### src/rtl/deint_addr_gen.sv
// Write/read address generator for the deinterleaver block RAM: accepts one code block,
// emits write strobes/addresses at a per-length base, then serves read addresses on request.
// Optional build macro DEINT_LEN_CHECK_EN rejects unsupported block lengths with an err pulse.
module deint_addr_gen #(
    parameter int ADDR_W   = 16,
    parameter int LEN_W    = 13,
    parameter int BASE_OFS = 0
) (
    input  logic              clk,
    input  logic              n_rst,
    input  logic              din_vld,
    input  logic [LEN_W-1:0]  m_len,
    input  logic              rd_req,
    output logic              wen,
    output logic [ADDR_W-1:0] wr_addr,
    output logic [ADDR_W-1:0] rd_addr,
    output logic              rd_vld,
    output logic              busy,
    output logic              done,
    output logic              err
);

    typedef enum logic [1:0] {IDLE, WRITE, TURN, READ} state_t;

    state_t            state_q;
    logic [LEN_W-1:0]  len_q;
    logic [ADDR_W-1:0] base_q;
    logic [ADDR_W-1:0] wcnt_q;
    logic [ADDR_W-1:0] rcnt_q;
    logic              wen_q;
    logic [ADDR_W-1:0] wr_addr_q;
    logic [ADDR_W-1:0] rd_addr_q;
    logic              rd_vld_q;
    logic              done_q;

    logic              accept_d;
    logic [ADDR_W-1:0] new_base_d;
    logic [ADDR_W-1:0] wr_addr_d;
    logic [ADDR_W-1:0] rd_addr_d;
    logic [ADDR_W-1:0] last_idx_d;

    // RAM sub-region start for each supported code block length; unknown lengths map to 0.
    function automatic logic [ADDR_W-1:0] tableBase(input logic [LEN_W-1:0] len);
        case (len)
            LEN_W'(288):  tableBase = ADDR_W'(0);
            LEN_W'(672):  tableBase = ADDR_W'(288);
            LEN_W'(1056): tableBase = ADDR_W'(960);
            LEN_W'(432):  tableBase = ADDR_W'(2016);
            LEN_W'(1872): tableBase = ADDR_W'(2448);
            LEN_W'(5616): tableBase = ADDR_W'(4320);
            default:      tableBase = ADDR_W'(0);
        endcase
    endfunction

`ifdef DEINT_LEN_CHECK_EN
    function automatic logic inTable(input logic [LEN_W-1:0] len);
        case (len)
            LEN_W'(288), LEN_W'(672), LEN_W'(1056),
            LEN_W'(432), LEN_W'(1872), LEN_W'(5616): inTable = 1'b1;
            default:                                 inTable = 1'b0;
        endcase
    endfunction

    assign accept_d = inTable(m_len);
`else
    assign accept_d = (m_len != '0);
`endif

    assign new_base_d = tableBase(m_len) + ADDR_W'(BASE_OFS);
    assign wr_addr_d  = base_q + wcnt_q;
    assign rd_addr_d  = base_q + rcnt_q + ADDR_W'(1);
    assign last_idx_d = ADDR_W'(len_q) - ADDR_W'(1);

    always_ff @(posedge clk or negedge n_rst) begin
        if (!n_rst) begin
            state_q   <= IDLE;
            len_q     <= '0;
            base_q    <= '0;
            wcnt_q    <= '0;
            rcnt_q    <= '0;
            wen_q     <= 1'b0;
            wr_addr_q <= '0;
            rd_addr_q <= '0;
            rd_vld_q  <= 1'b0;
            done_q    <= 1'b0;
        end else begin
            wen_q  <= 1'b0;
            done_q <= 1'b0;
            case (state_q)
                IDLE: begin
                    // The accepting cycle already carries sample 0 of the block.
                    if (din_vld && accept_d) begin
                        len_q     <= m_len;
                        base_q    <= new_base_d;
                        wcnt_q    <= ADDR_W'(1);
                        wen_q     <= 1'b1;
                        wr_addr_q <= new_base_d;
                        state_q   <= (m_len == LEN_W'(1)) ? TURN : WRITE;
                    end
                end
                WRITE: begin
                    if (din_vld) begin
                        wen_q     <= 1'b1;
                        wr_addr_q <= wr_addr_d;
                        wcnt_q    <= wcnt_q + ADDR_W'(1);
                        if (wcnt_q == last_idx_d) begin
                            state_q <= TURN;
                        end
                    end
                end
                TURN: begin
                    rcnt_q    <= '0;
                    rd_addr_q <= base_q;
                    rd_vld_q  <= 1'b1;
                    state_q   <= READ;
                end
                READ: begin
                    if (rd_req) begin
                        rcnt_q    <= rcnt_q + ADDR_W'(1);
                        rd_addr_q <= rd_addr_d;
                        if (rcnt_q == last_idx_d) begin
                            rd_vld_q <= 1'b0;
                            done_q   <= 1'b1;
                            state_q  <= IDLE;
                        end
                    end
                end
                default: state_q <= IDLE;
            endcase
        end
    end

`ifdef DEINT_LEN_CHECK_EN
    logic err_q;

    // Every rejected din_vld cycle in IDLE is reported on its own; nothing is latched.
    always_ff @(posedge clk or negedge n_rst) begin
        if (!n_rst) begin
            err_q <= 1'b0;
        end else begin
            err_q <= (state_q == IDLE) && din_vld && !accept_d;
        end
    end

    assign err = err_q;
`else
    assign err = 1'b0;
`endif

    assign wen     = wen_q;
    assign wr_addr = wr_addr_q;
    assign rd_addr = rd_addr_q;
    assign rd_vld  = rd_vld_q;
    assign busy    = (state_q != IDLE);
    assign done    = done_q;

endmodule
### config.mk
export PLATFORM = ihp-sg13g2
export DESIGN_NAME = deint_addr_gen
export DESIGN_NICKNAME = d
export VERILOG_FILES = /design/src/rtl/deint_addr_gen.sv
export SDC_FILE = /design/constraint.sdc
export NUM_CORES = 1
export LEC_CHECK = 0
export CAP_MARGIN = 20
export CORE_AREA = 24 24 210 176
export CTS_CLUSTER_SIZE = 5
export DETAILED_ROUTE_END_ITERATION = 10
export DIE_AREA = 0 0 234 200
export DONT_BUFFER_PORTS = 1
export GPL_TIMING_DRIVEN = 0
export HOLD_SLACK_MARGIN = 0.03
export PLACE_DENSITY_LB_ADDON = 0.2
export SYNTH_ARGS = -nofsm -noshare
export SYNTH_HDL_FRONTEND = slang
export SYNTH_SLANG_ARGS = --single-unit
### constraint.sdc
create_clock -name clk -period 1.9 [get_ports clk]
set_input_delay 0.57 -clock clk [delete_from_list [all_inputs] [get_ports clk]]
set_output_delay 0.57 -clock clk [all_outputs]
set_load 0.02 [all_outputs]
==> results of run 1 <==
-- worst reg2reg max path, stage by stage (launching register included) --
cell,delay [ns]
dfrbpq_1,0.18
buf_8,0.08
buf_16,0.07
or4_1,0.21
buf_8,0.09
nor3_2,0.15
buf_2,0.15
a21oi_1,0.15
nor4_2,0.20
a21oi_1,0.09
or4_1,0.22
o21ai_1,0.10
a21oi_1,0.08
-- flip-flops by register name, indices dropped and copies added, names as in the netlist --
register,count
rcnt_q,16
base_q,8
state_q,2
done,1
rd_addr,12
len_q,13
wen,1
wr_addr,16
rd_vld,1
wcnt_q,16
-- final cells by class --
cell class / instances / area (um2)
Timing Repair Buffer: 70 / 628
Fill cell: 1676 / 14900
Clock inverter: 10 / 54.4
Tie cell: 1 / 7.26
Sequential cell: 86 / 4210
Clock buffer: 17 / 749
Inverter: 32 / 176
Buffer: 75 / 655
Multi-Input combinational cell: 577 / 6000
-- cells by family (layout without fill, tap and decap cells) --
logic type,count (synthesis),count (layout),synth area share [%]
AND/OR/NAND/NOR,339,339,27.9
multiplexers,26,26,4.32
XOR/XNOR,57,57,7.58
buffers and inverters,109,204,7.54
other,1,1,0.0665
AO/OA/AOI/OAI,155,155,14.0
flip-flops,86,86,38.6
-- per-layer routing --
layer   global-route usage, %  up-vias  routed length (um)
Metal4                  0.114        4                1190
Metal5                      0        -                  46
Metal2                   17.8     2684               13000
Metal3                   13.7      190               13000
Metal1                      -     2903                   -
-- synthesized netlist by cell type (3+ instances only) --
master	instances	area [um2]
and3_1	15	191
or4_1	7	102
nand2b_1	16	145
nor4_1	21	229
o21ai_1	87	789
nand4_1	14	152
a21o_1	15	191
and2_1	9	81.6
mux2_1	26	472
buf_4	3	43.5
or2_1	9	81.6
xor2_1	17	247
xnor2_1	40	581
a21oi_1	33	299
a22oi_1	10	108
buf_1	60	435
nand2_1	85	617
inv_1	32	174
buf_2	11	99.8
or3_1	5	63.5
nand3_1	40	363
nor2b_1	10	90.7
and4_1	4	58.1
a221oi_1	10	145
dfrbpq_1	86	4210
nand3b_1	5	63.5
nor3_1	30	272
nor2_1	66	479
buf_8	3	70.8
-- report_power, final --
part | switching (mW) | internal [mW]
Sequential | 0.0693 | 2.55
Clock | 0.624 | 1.28
Combinational | 0.171 | 0.116
Total | 0.864 | 3.95
-- path summary, 6_finish.rpt --
path / start / end / cells past startpoint
setup / recovery: m_len[4] / state_q[0] / 19
max in group asynchronous: n_rst / rd_addr[7] / 0
setup reg to reg: len_q[0] / state_q[0] / 12
hold / removal: wr_addr[11] / wr_addr[11] / 2
min in group asynchronous: n_rst / wen / 0
hold reg to reg: wr_addr[11] / wr_addr[11] / 2
-- what timing repair did --
item	in CTS	in global routing
setup buffers	8	24
pin swaps	8	15
endpoints found under the setup margin	29	50
resized for setup	15	32
==> summary.md, run 1 <==
| Metric | Value |
|---|---|
| CP peak stage delay | between 0.15 and 0.2 ns |
| Kind of critical path | in -> reg |
| Unique masters post-synth | 32 |
| Post-synthesis area per instance | about 14 um2 |
| Vias in the first global route | 5,839 |
| Nets | 877 |
| VDD IR max | around 6000 uV |
| P per Cell Area | roughly 390 nW/um2 |
| Die area | 46,800 um2 |
| Antenna viol nets, final | 0 |
| Most common cell after layout, fill and taps aside | buf_1 |
| Most frequent cells in the layout | buf_1, o21ai_1, dfrbpq_1 |
| Rel. slew slack | between 80% and 90% |
| Core footprint | 27,400 um2 |
| Initial antenna violation count | 0 |
| Total power | between 4 and 5 mW |
| Dpl hpwl | ~21 mm |
| Unrepaired setup endpoints after global routing | yes |
| Status | complete, but fails checks |
| H-tree depth | 4 |
| CTS root buffer | buf_8 |
| Rows | 39 |
| CP arrival | about 2.2 ns |
| Drt wl/cell | 31.4 um |
| Final non-filler cell total | 868 |
| Clk_skew | 0.00362 ns |
| Total grt overflow | 0 |
| Failing checks | max-fanout violations, negative setup slack |
| Clock Pin Slew Worst Setup and Hold Paths | roughly 0.03 ns |
| Yosys Warn Count | 1 |
| DR vias | between 5,000 and 6,000 |
| Lkg Pwr | between 900 and 1000 nW |
| Worst Path Max Fanout | 7 |
| Io pins | 54 |
| CP delay by family, top | buffers and inverters |
| Routed vias/inst | roughly 6.7 |
| Synth Register Bits | 86 |
| DRC Markers | 0 |
| Crit path launch type | input port |
| Max cap viols | 0 |
| Fmax | approximately 500 MHz |
| CTS tree | built |
| Mapped Nets | 790 |
| Max-fanout violation count | 1 |
| Largest net degree at the start of global routing | 87 |
| Worst-Margin Slew | 0.453 ns |
| Number of hold buffers added after CTS | 0 |
| CP endpoint kind | flip-flop |
| Placed Area | approximately 11,000 um2 |
| Layout cell share with drive strength beyond 1 | roughly 8.5% |
| Syn-to-layout area delta | 14.3% |
| Setup ws final | -0.0956 ns |
| Critical Path RT | 2.07 ns |
| Sequential cell area fraction in the yosys report | 38.6% |
| Cts bufs inserted | 17 |
| Place WS | -0.595 ns |
| Final Hold Viols | 0 |
| Routed WL | ~27 mm |
| Crit path top cell by count | buf_1 |
| DP Cell Count | 812 |
| Setup tns final | -0.183 ns |
| Hold WC Path Type | reg -> reg |
| Post-Synthesis Cells | a little under 800 |
| Clock sink count | 86 |
| Max clock buf depth | 2 |
| Pins Over Slew Limit | 0 |
| Final setup viols | 2 |
| GPL Wtd Cong | just over 0.5 |
| Period Utilization, post-route | 105% |
| Worst reg2reg setup slack | 0 ns |
| Buf/Inv on CP | 14 |
| Port buffer count | 0 |
| Mapped Area | between 10,000 and 15,000 um2 |
| Die Y | 200 um |
| DR pass1 iterations | 4 |
| Final instance area | between 10,000 and 15,000 um2 |
| Synth Flop Type | dfrbpq_1 |
| Initial drt markers | between 300 and 400 |
| Tot GR Track Use | 7.79% |
| Worst path cell trace | buf_1 > nor4_1 > nand3_1 > buf_1 > buf_1 > buf_1 > buf_1 > buf_1 > buf_1 > buf_1 > buf_1 > buf_1 > buf_1 > buf_1 > buf_1 > buf_1 > a21oi_1 > and2_1 > a21oi_1 |
| Tapcell count | 0 |
| Starting Density | 39.9% |
| First-pass GRT wire length | slightly above 40 mm |
| Crit path time final | between 1.5 and 2 ns |
| Die X | 234 um |
| Slowest cell on crit path | nand3_1 |
| Final Util | a little under half |
| Diode count | 0 |
| Worst skew pair latency | about 0.30 ns |
| Final hold slack | 0.350 ns |
Note: power is estimated with default switching activity, not from simulation.
==> run 2, diff against run 1 <==
clock period = 2.1 ns   (was 1.9 ns; I/O delays follow)
==> run 2 against run 1 <==
Effect of this change:
- the run ends with max-fanout violations unresolved
- power fell by 9.6%
- sequential power is 9.5% lower
- clock skew is 0.0030 ns higher
- routed wire length down 1.8%
- die area stayed put
- flip-flop and latch count did not move
- non-clock buffer count decreased by 21
- via count decreased by 2.2%
- largest power group unchanged
==> summary.md, run 2 (same netlist as run 1, synthesis figures left out) <==
| Metric | Value |
|---|---|
| Status | complete, but fails checks |
| Failing checks | max-fanout violations |
| Tot GR Track Use | around 7.7% |
| Starting Density | 39.9% |
| Vias in the first global route | 5,810 |
| Crit path launch type | flip-flop |
| Clock sink count | 86 |
| CTS tree | built |
| Antenna viol nets, final | 0 |
| Metal3 routed WL | around 13 mm |
| Routed vias/inst | 6.68 |
| Slowest cell on crit path | or4_1 |
| Final Hold Viols | 0 |
| Worst reg2reg setup slack | between 0.1 and 0.15 ns |
| Rel. slew slack | 81.8% |
| Drt wl/cell | 31.6 um |
| VDD IR max | about 5400 uV |
| Hold WC Path Type | reg -> reg |
| Largest net degree at the start of global routing | 87 |
| Unrepaired setup endpoints after global routing | no |
| Tapcell count | 0 |
| Diode count | 0 |
| CTS root buffer | buf_8 |
| GPL Wtd Cong | a little over 0.5 |
| Initial drt markers | between 300 and 400 |
| Reg area | roughly 4200 um2 |
| Max clock buf depth | 2 |
| Worst-Margin Slew | 0.457 ns |
| Worst skew pair latency | ~0.30 ns |
| DRC Markers | 0 |
| Pins Over Slew Limit | 0 |
| Setup tns final | 0 ns |
| Die area | about 47,000 um2 |
| Core footprint | ~27,000 um2 |
| CP arrival | between 2 and 2.5 ns |
| Total grt overflow | 0 |
| Setup ws final | between 0.1 and 0.15 ns |
| H-tree depth | 4 |
| Layout cell share with drive strength beyond 1 | between 6 and 7% |
| Die X | about 230 um |
| Final setup viols | 0 |
| Final Util | 44.3% |
| Most common cell after layout, fill and taps aside | buf_1 |
| Rows | 39 |
| Total power | 4.35 mW |
| Nets | about 860 |
| Crit path time final | roughly 2 ns |
| Multi-input combinational cell area | approximately 6000 um2 |
| P per Cell Area | roughly 360 nW/um2 |
| CP endpoint kind | flip-flop |
| Filler cells | around 1,700 |
| Lkg Pwr | around 1000 nW |
| Max cap viols | 0 |
| Clk_skew | around 0.0066 ns |
| First-pass GRT wire length | a little over 40 mm |
| Worst Path Max Fanout | 8 |
| Dpl hpwl | between 20 and 25 mm |
| Uppermost layer routed | Metal4 |
| Io pins | 54 |
| Worst path cell trace | buf_8 > buf_1 > or4_1 > buf_4 > nor3_2 > nand3b_1 > buf_4 > mux2_1 > nand4_1 > or4_1 > o21ai_1 > a21oi_1 |
| DR pass1 iterations | 4 |
| Routed WL | between 20 and 30 mm |
| Place WS | -0.455 ns |
| Period Utilization, post-route | roughly 95% |
| Routed wl Metal4 | 806 um |
| Die Y | approximately 200 um |
| Max-fanout violation count | 1 |
| Clock Pin Slew Worst Setup and Hold Paths | approximately 0.030 ns |
| Worst Hold Depth | 2 |
| WL Metal2 | approximately 13 mm |
| Critical Path RT | 2.27 ns |
| Kind of critical path | reg -> reg |
| R2R depth | 12 |
| Fmax | 502 MHz |
| Syn-to-layout area delta | 11.0% |
| CP peak stage delay | approximately 0.26 ns |
| Port buffer count | 0 |
| Initial antenna violation count | 0 |
| DR vias | 5,656 |
| Most frequent cells in the layout | buf_1, o21ai_1, dfrbpq_1 |
| Cts bufs inserted | 17 |
-- run 2: cell types whose count changed in the layout (fill, tap and decap cells not counted), sizes merged --
cell,delta
buf,-21
-- run 2: where the power goes --
group | internal, mW | switching, mW | total, mW
logic | 0.103 | 0.153 | 0.256
clock network | 1.15 | 0.565 | 1.72
registers | 2.31 | 0.0621 | 2.37
-- run 2: repair_timing --
action / 4_1_cts / 5_1_grt
pin swaps: 1 / 7
hold buffers: 0 / 0
setup buffers: 2 / 6
resized for setup: 2 / 8
setup endpoints to repair: 9 / 32
-- run 2: layer usage --
metal | vias to the layer above | global-route usage [%]
Metal3 | 157 | 13.7
Metal4 | 0 | 0.123
Metal1 | 2860 | -
Metal2 | 2639 | 17.6
Metal5 | - | 0
-- run 2: path summary, 6_finish.rpt --
path / startpoint / endpoint
worst min register to register: wr_addr[11] / wr_addr[11]
worst max register to register: len_q[0] / state_q[1]
min in group asynchronous: n_rst / wen
worst max-delay path: len_q[0] / state_q[1]
worst min-delay path: wr_addr[11] / wr_addr[11]
max in group asynchronous: n_rst / rd_addr[7]
-- run 2: cell type report --
| cell class | instances | area share [%] |
|---|---|---|
| Tie cell | 1 | 0.0599 |
| Multi-Input combinational cell | 577 | 48.8 |
| Clock buffer | 17 | 6.18 |
| Inverter | 32 | 1.44 |
| Sequential cell | 86 | 34.7 |
| Buffer | 77 | 5.37 |
| Timing Repair Buffer | 47 | 2.98 |
| Clock inverter | 10 | 0.449 |
-- run 2: worst max-delay path, delay by kind of cell, from the launching register on --
family,cells,cell delay [ns]
AND/OR/NAND/NOR,5,0.91
flip-flops,1,0.18
buffers and inverters,4,0.43
multiplexers,1,0.19
AO/OA/AOI/OAI,2,0.15
-- run 2: through the flow --
step	hold WS, ns	std cells	instance area, um2
CTS	0.360	841	12000
global route	0.374	847	12100
global placement	0.335	773	10900
floorplan	0.296	773	10900
detailed placement	0.352	812	11200
finish	0.352	847	12100
==> run 3, diff against run 2 <==
CTS_BUF_LIST = sg13g2_buf_16   (was default)
==> run 3 against run 2 <==
Effect of this change:
- the run still ends with max-fanout violations unresolved
- via count rose by 0.72%
- clock skew rose by 0.0061 ns
- core utilization rose by 0.39 points
- cell area rose by 0.88%
- sequential share of layout area fell by 0.30 points
- routed wire length rose by 0.10%
- critical path depth did not move
- maximum frequency fell by 4.2%
- critical path type is now in -> reg
- highest routed layer unchanged
==> summary.md, run 3 (same netlist as run 1, synthesis figures left out) <==
| Metric | Value |
|---|---|
| Final hold slack | 0.351 ns |
| Diode count | 0 |
| Crit path time final | 2.08 ns |
| Max-fanout violation count | 1 |
| Clock sink count | between 80 and 90 |
| Dpl hpwl | around 21 mm |
| Rows | 39 |
| P per Cell Area | between 300 and 400 nW/um2 |
| Worst-Margin Slew | roughly 0.44 ns |
| Rel. slew slack | between 80% and 90% |
| Port buffer count | 0 |
| Cts bufs inserted | 17 |
| Period Utilization, post-route | 99.0% |
| Io pins | 54 |
| Failing checks | max-fanout violations |
| Layout cell share with drive strength beyond 1 | approximately 6.1% |
| Metal3 routed WL | around 13 mm |
| Reg area | approximately 4200 um2 |
| Worst Path Max Fanout | 8 |
| Routed wl Metal4 | approximately 970 um |
| Fmax | 481 MHz |
| Clock Pin Slew Worst Setup and Hold Paths | about 0.03 ns |
| Total grt overflow | 0 |
| DR pass1 iterations | 5 |
| Vias in the first global route | 5,814 |
| Final Hold Viols | 0 |
| Starting Density | roughly 40% |
| Routed WL | roughly 27 mm |
| CTS tree | built |
| Uppermost layer routed | Metal4 |
| Pins Over Slew Limit | 0 |
| Lkg Pwr | 1010 nW |
| Routed vias/inst | between 6 and 7 |
| Tot GR Track Use | under 10% |
| Most common cell after layout, fill and taps aside | buf_1 |
| CTS root buffer | buf_16 |
| Initial antenna violation count | 0 |
| Antenna viol nets, final | 0 |
| Setup ws final | 0.0216 ns |
| DR vias | about 5,700 |
| Initial drt markers | about 310 |
| Core footprint | roughly 27,000 um2 |
| Most frequent cells in the layout | buf_1, o21ai_1, dfrbpq_1 |
| Max clock buf depth | 2 |
| Setup tns final | 0 ns |
| First-pass GRT wire length | 40.7 mm |
| Syn-to-layout area delta | 12.0% |
| Critical Path RT | between 2 and 2.5 ns |
| Die Y | 200 um |
| Hold WC Path Type | reg -> reg |
| Final setup viols | 0 |
| VDD IR max | ~8900 uV |
| Number of hold buffers added after CTS | 0 |
| Die X | 234 um |
| DRC Markers | 0 |
| CP arrival | roughly 2.2 ns |
| CP endpoint kind | flip-flop |
| Filler cells | roughly 1,700 |
| Crit path launch type | input port |
| Clk_skew | around 0.013 ns |
| Die area | 46,800 um2 |
| WL Metal2 | between 10 and 15 mm |
| Worst skew pair latency | 0.23 ns |
| GPL Wtd Cong | about 0.52 |
| Place WS | -0.455 ns |
| Final Util | about 45% |
| H-tree depth | 4 |
| Largest net degree at the start of global routing | 87 |
| Tapcell count | 0 |
| Max cap viols | 0 |
| Nets | just under 900 |
| Status | complete, but fails checks |
| Multi-input combinational cell area | about 5900 um2 |
| Kind of critical path | in -> reg |
| Drt wl/cell | between 30 and 40 um |
==> run 3: worst paths after layout <==
check	start	to	slack, ns	cells after the start
setup reg to reg	len_q[1]	state_q[1]	0.15	12
max in group asynchronous	n_rst	rd_addr[7]	1.51	0
hold / removal	wr_addr[11]	wr_addr[11]	0.35	2
min in group asynchronous	n_rst	wen	0.52	0
hold reg to reg	wr_addr[11]	wr_addr[11]	0.35	2
setup / recovery	m_len[4]	wr_addr[0]	0.02	12
==> run 3: report_power, final <==
part	switching (mW)	total, mW	internal, mW
combinational	0.153	0.256	0.103
sequential	0.0622	2.38	2.31
clock	0.569	1.75	1.18
==> run 3: layer usage <==
layer / track usage, % / up-vias
Metal5: 0 / -
Metal4: 0.123 / 0
Metal3: 13.6 / 154
Metal2: 17.6 / 2661
Metal1: - / 2882
==> run 3: layout make-up <==
| class | count | area share (%) |
|---|---|---|
| repair buffers | 57 | 3.63 |
| plain buffers | 77 | 5.32 |
| tie cells | 1 | 0.0593 |
| flip-flops and latches | 86 | 34.4 |
| inverters | 32 | 1.42 |
| clock buffers | 17 | 6.30 |
| clock inverters | 10 | 0.445 |
| multi-input cells | 577 | 48.4 |
==> run 3: worst max-delay path: stages <==
cell	delay, ns
buf_1	0.11
nor4_1	0.13
nand3_1	0.18
nand2b_1	0.16
o21ai_1	0.11
buf_2	0.11
buf_2	0.09
buf_1	0.19
buf_1	0.15
buf_1	0.17
a22oi_1	0.10
inv_1	0.04
==> run 3: what timing repair did <==
item	CTS	global route
cloned	0	0
endpoints found under the hold margin	0	0
endpoints found under the setup margin	19	25
setup buffers	5	13
resized for setup	3	11
pin swaps	4	6
==> run 3: per-stage QoR <==
stage,power (mW),std cells,cell area [um2]
6_report,4.38,857,12200
2_1_floorplan,2.57,773,10900
5_1_grt,4.52,857,12200
3_5_place_dp,2.65,812,11200
3_3_place_gp,2.63,773,10900
4_1_cts,4.41,844,12100
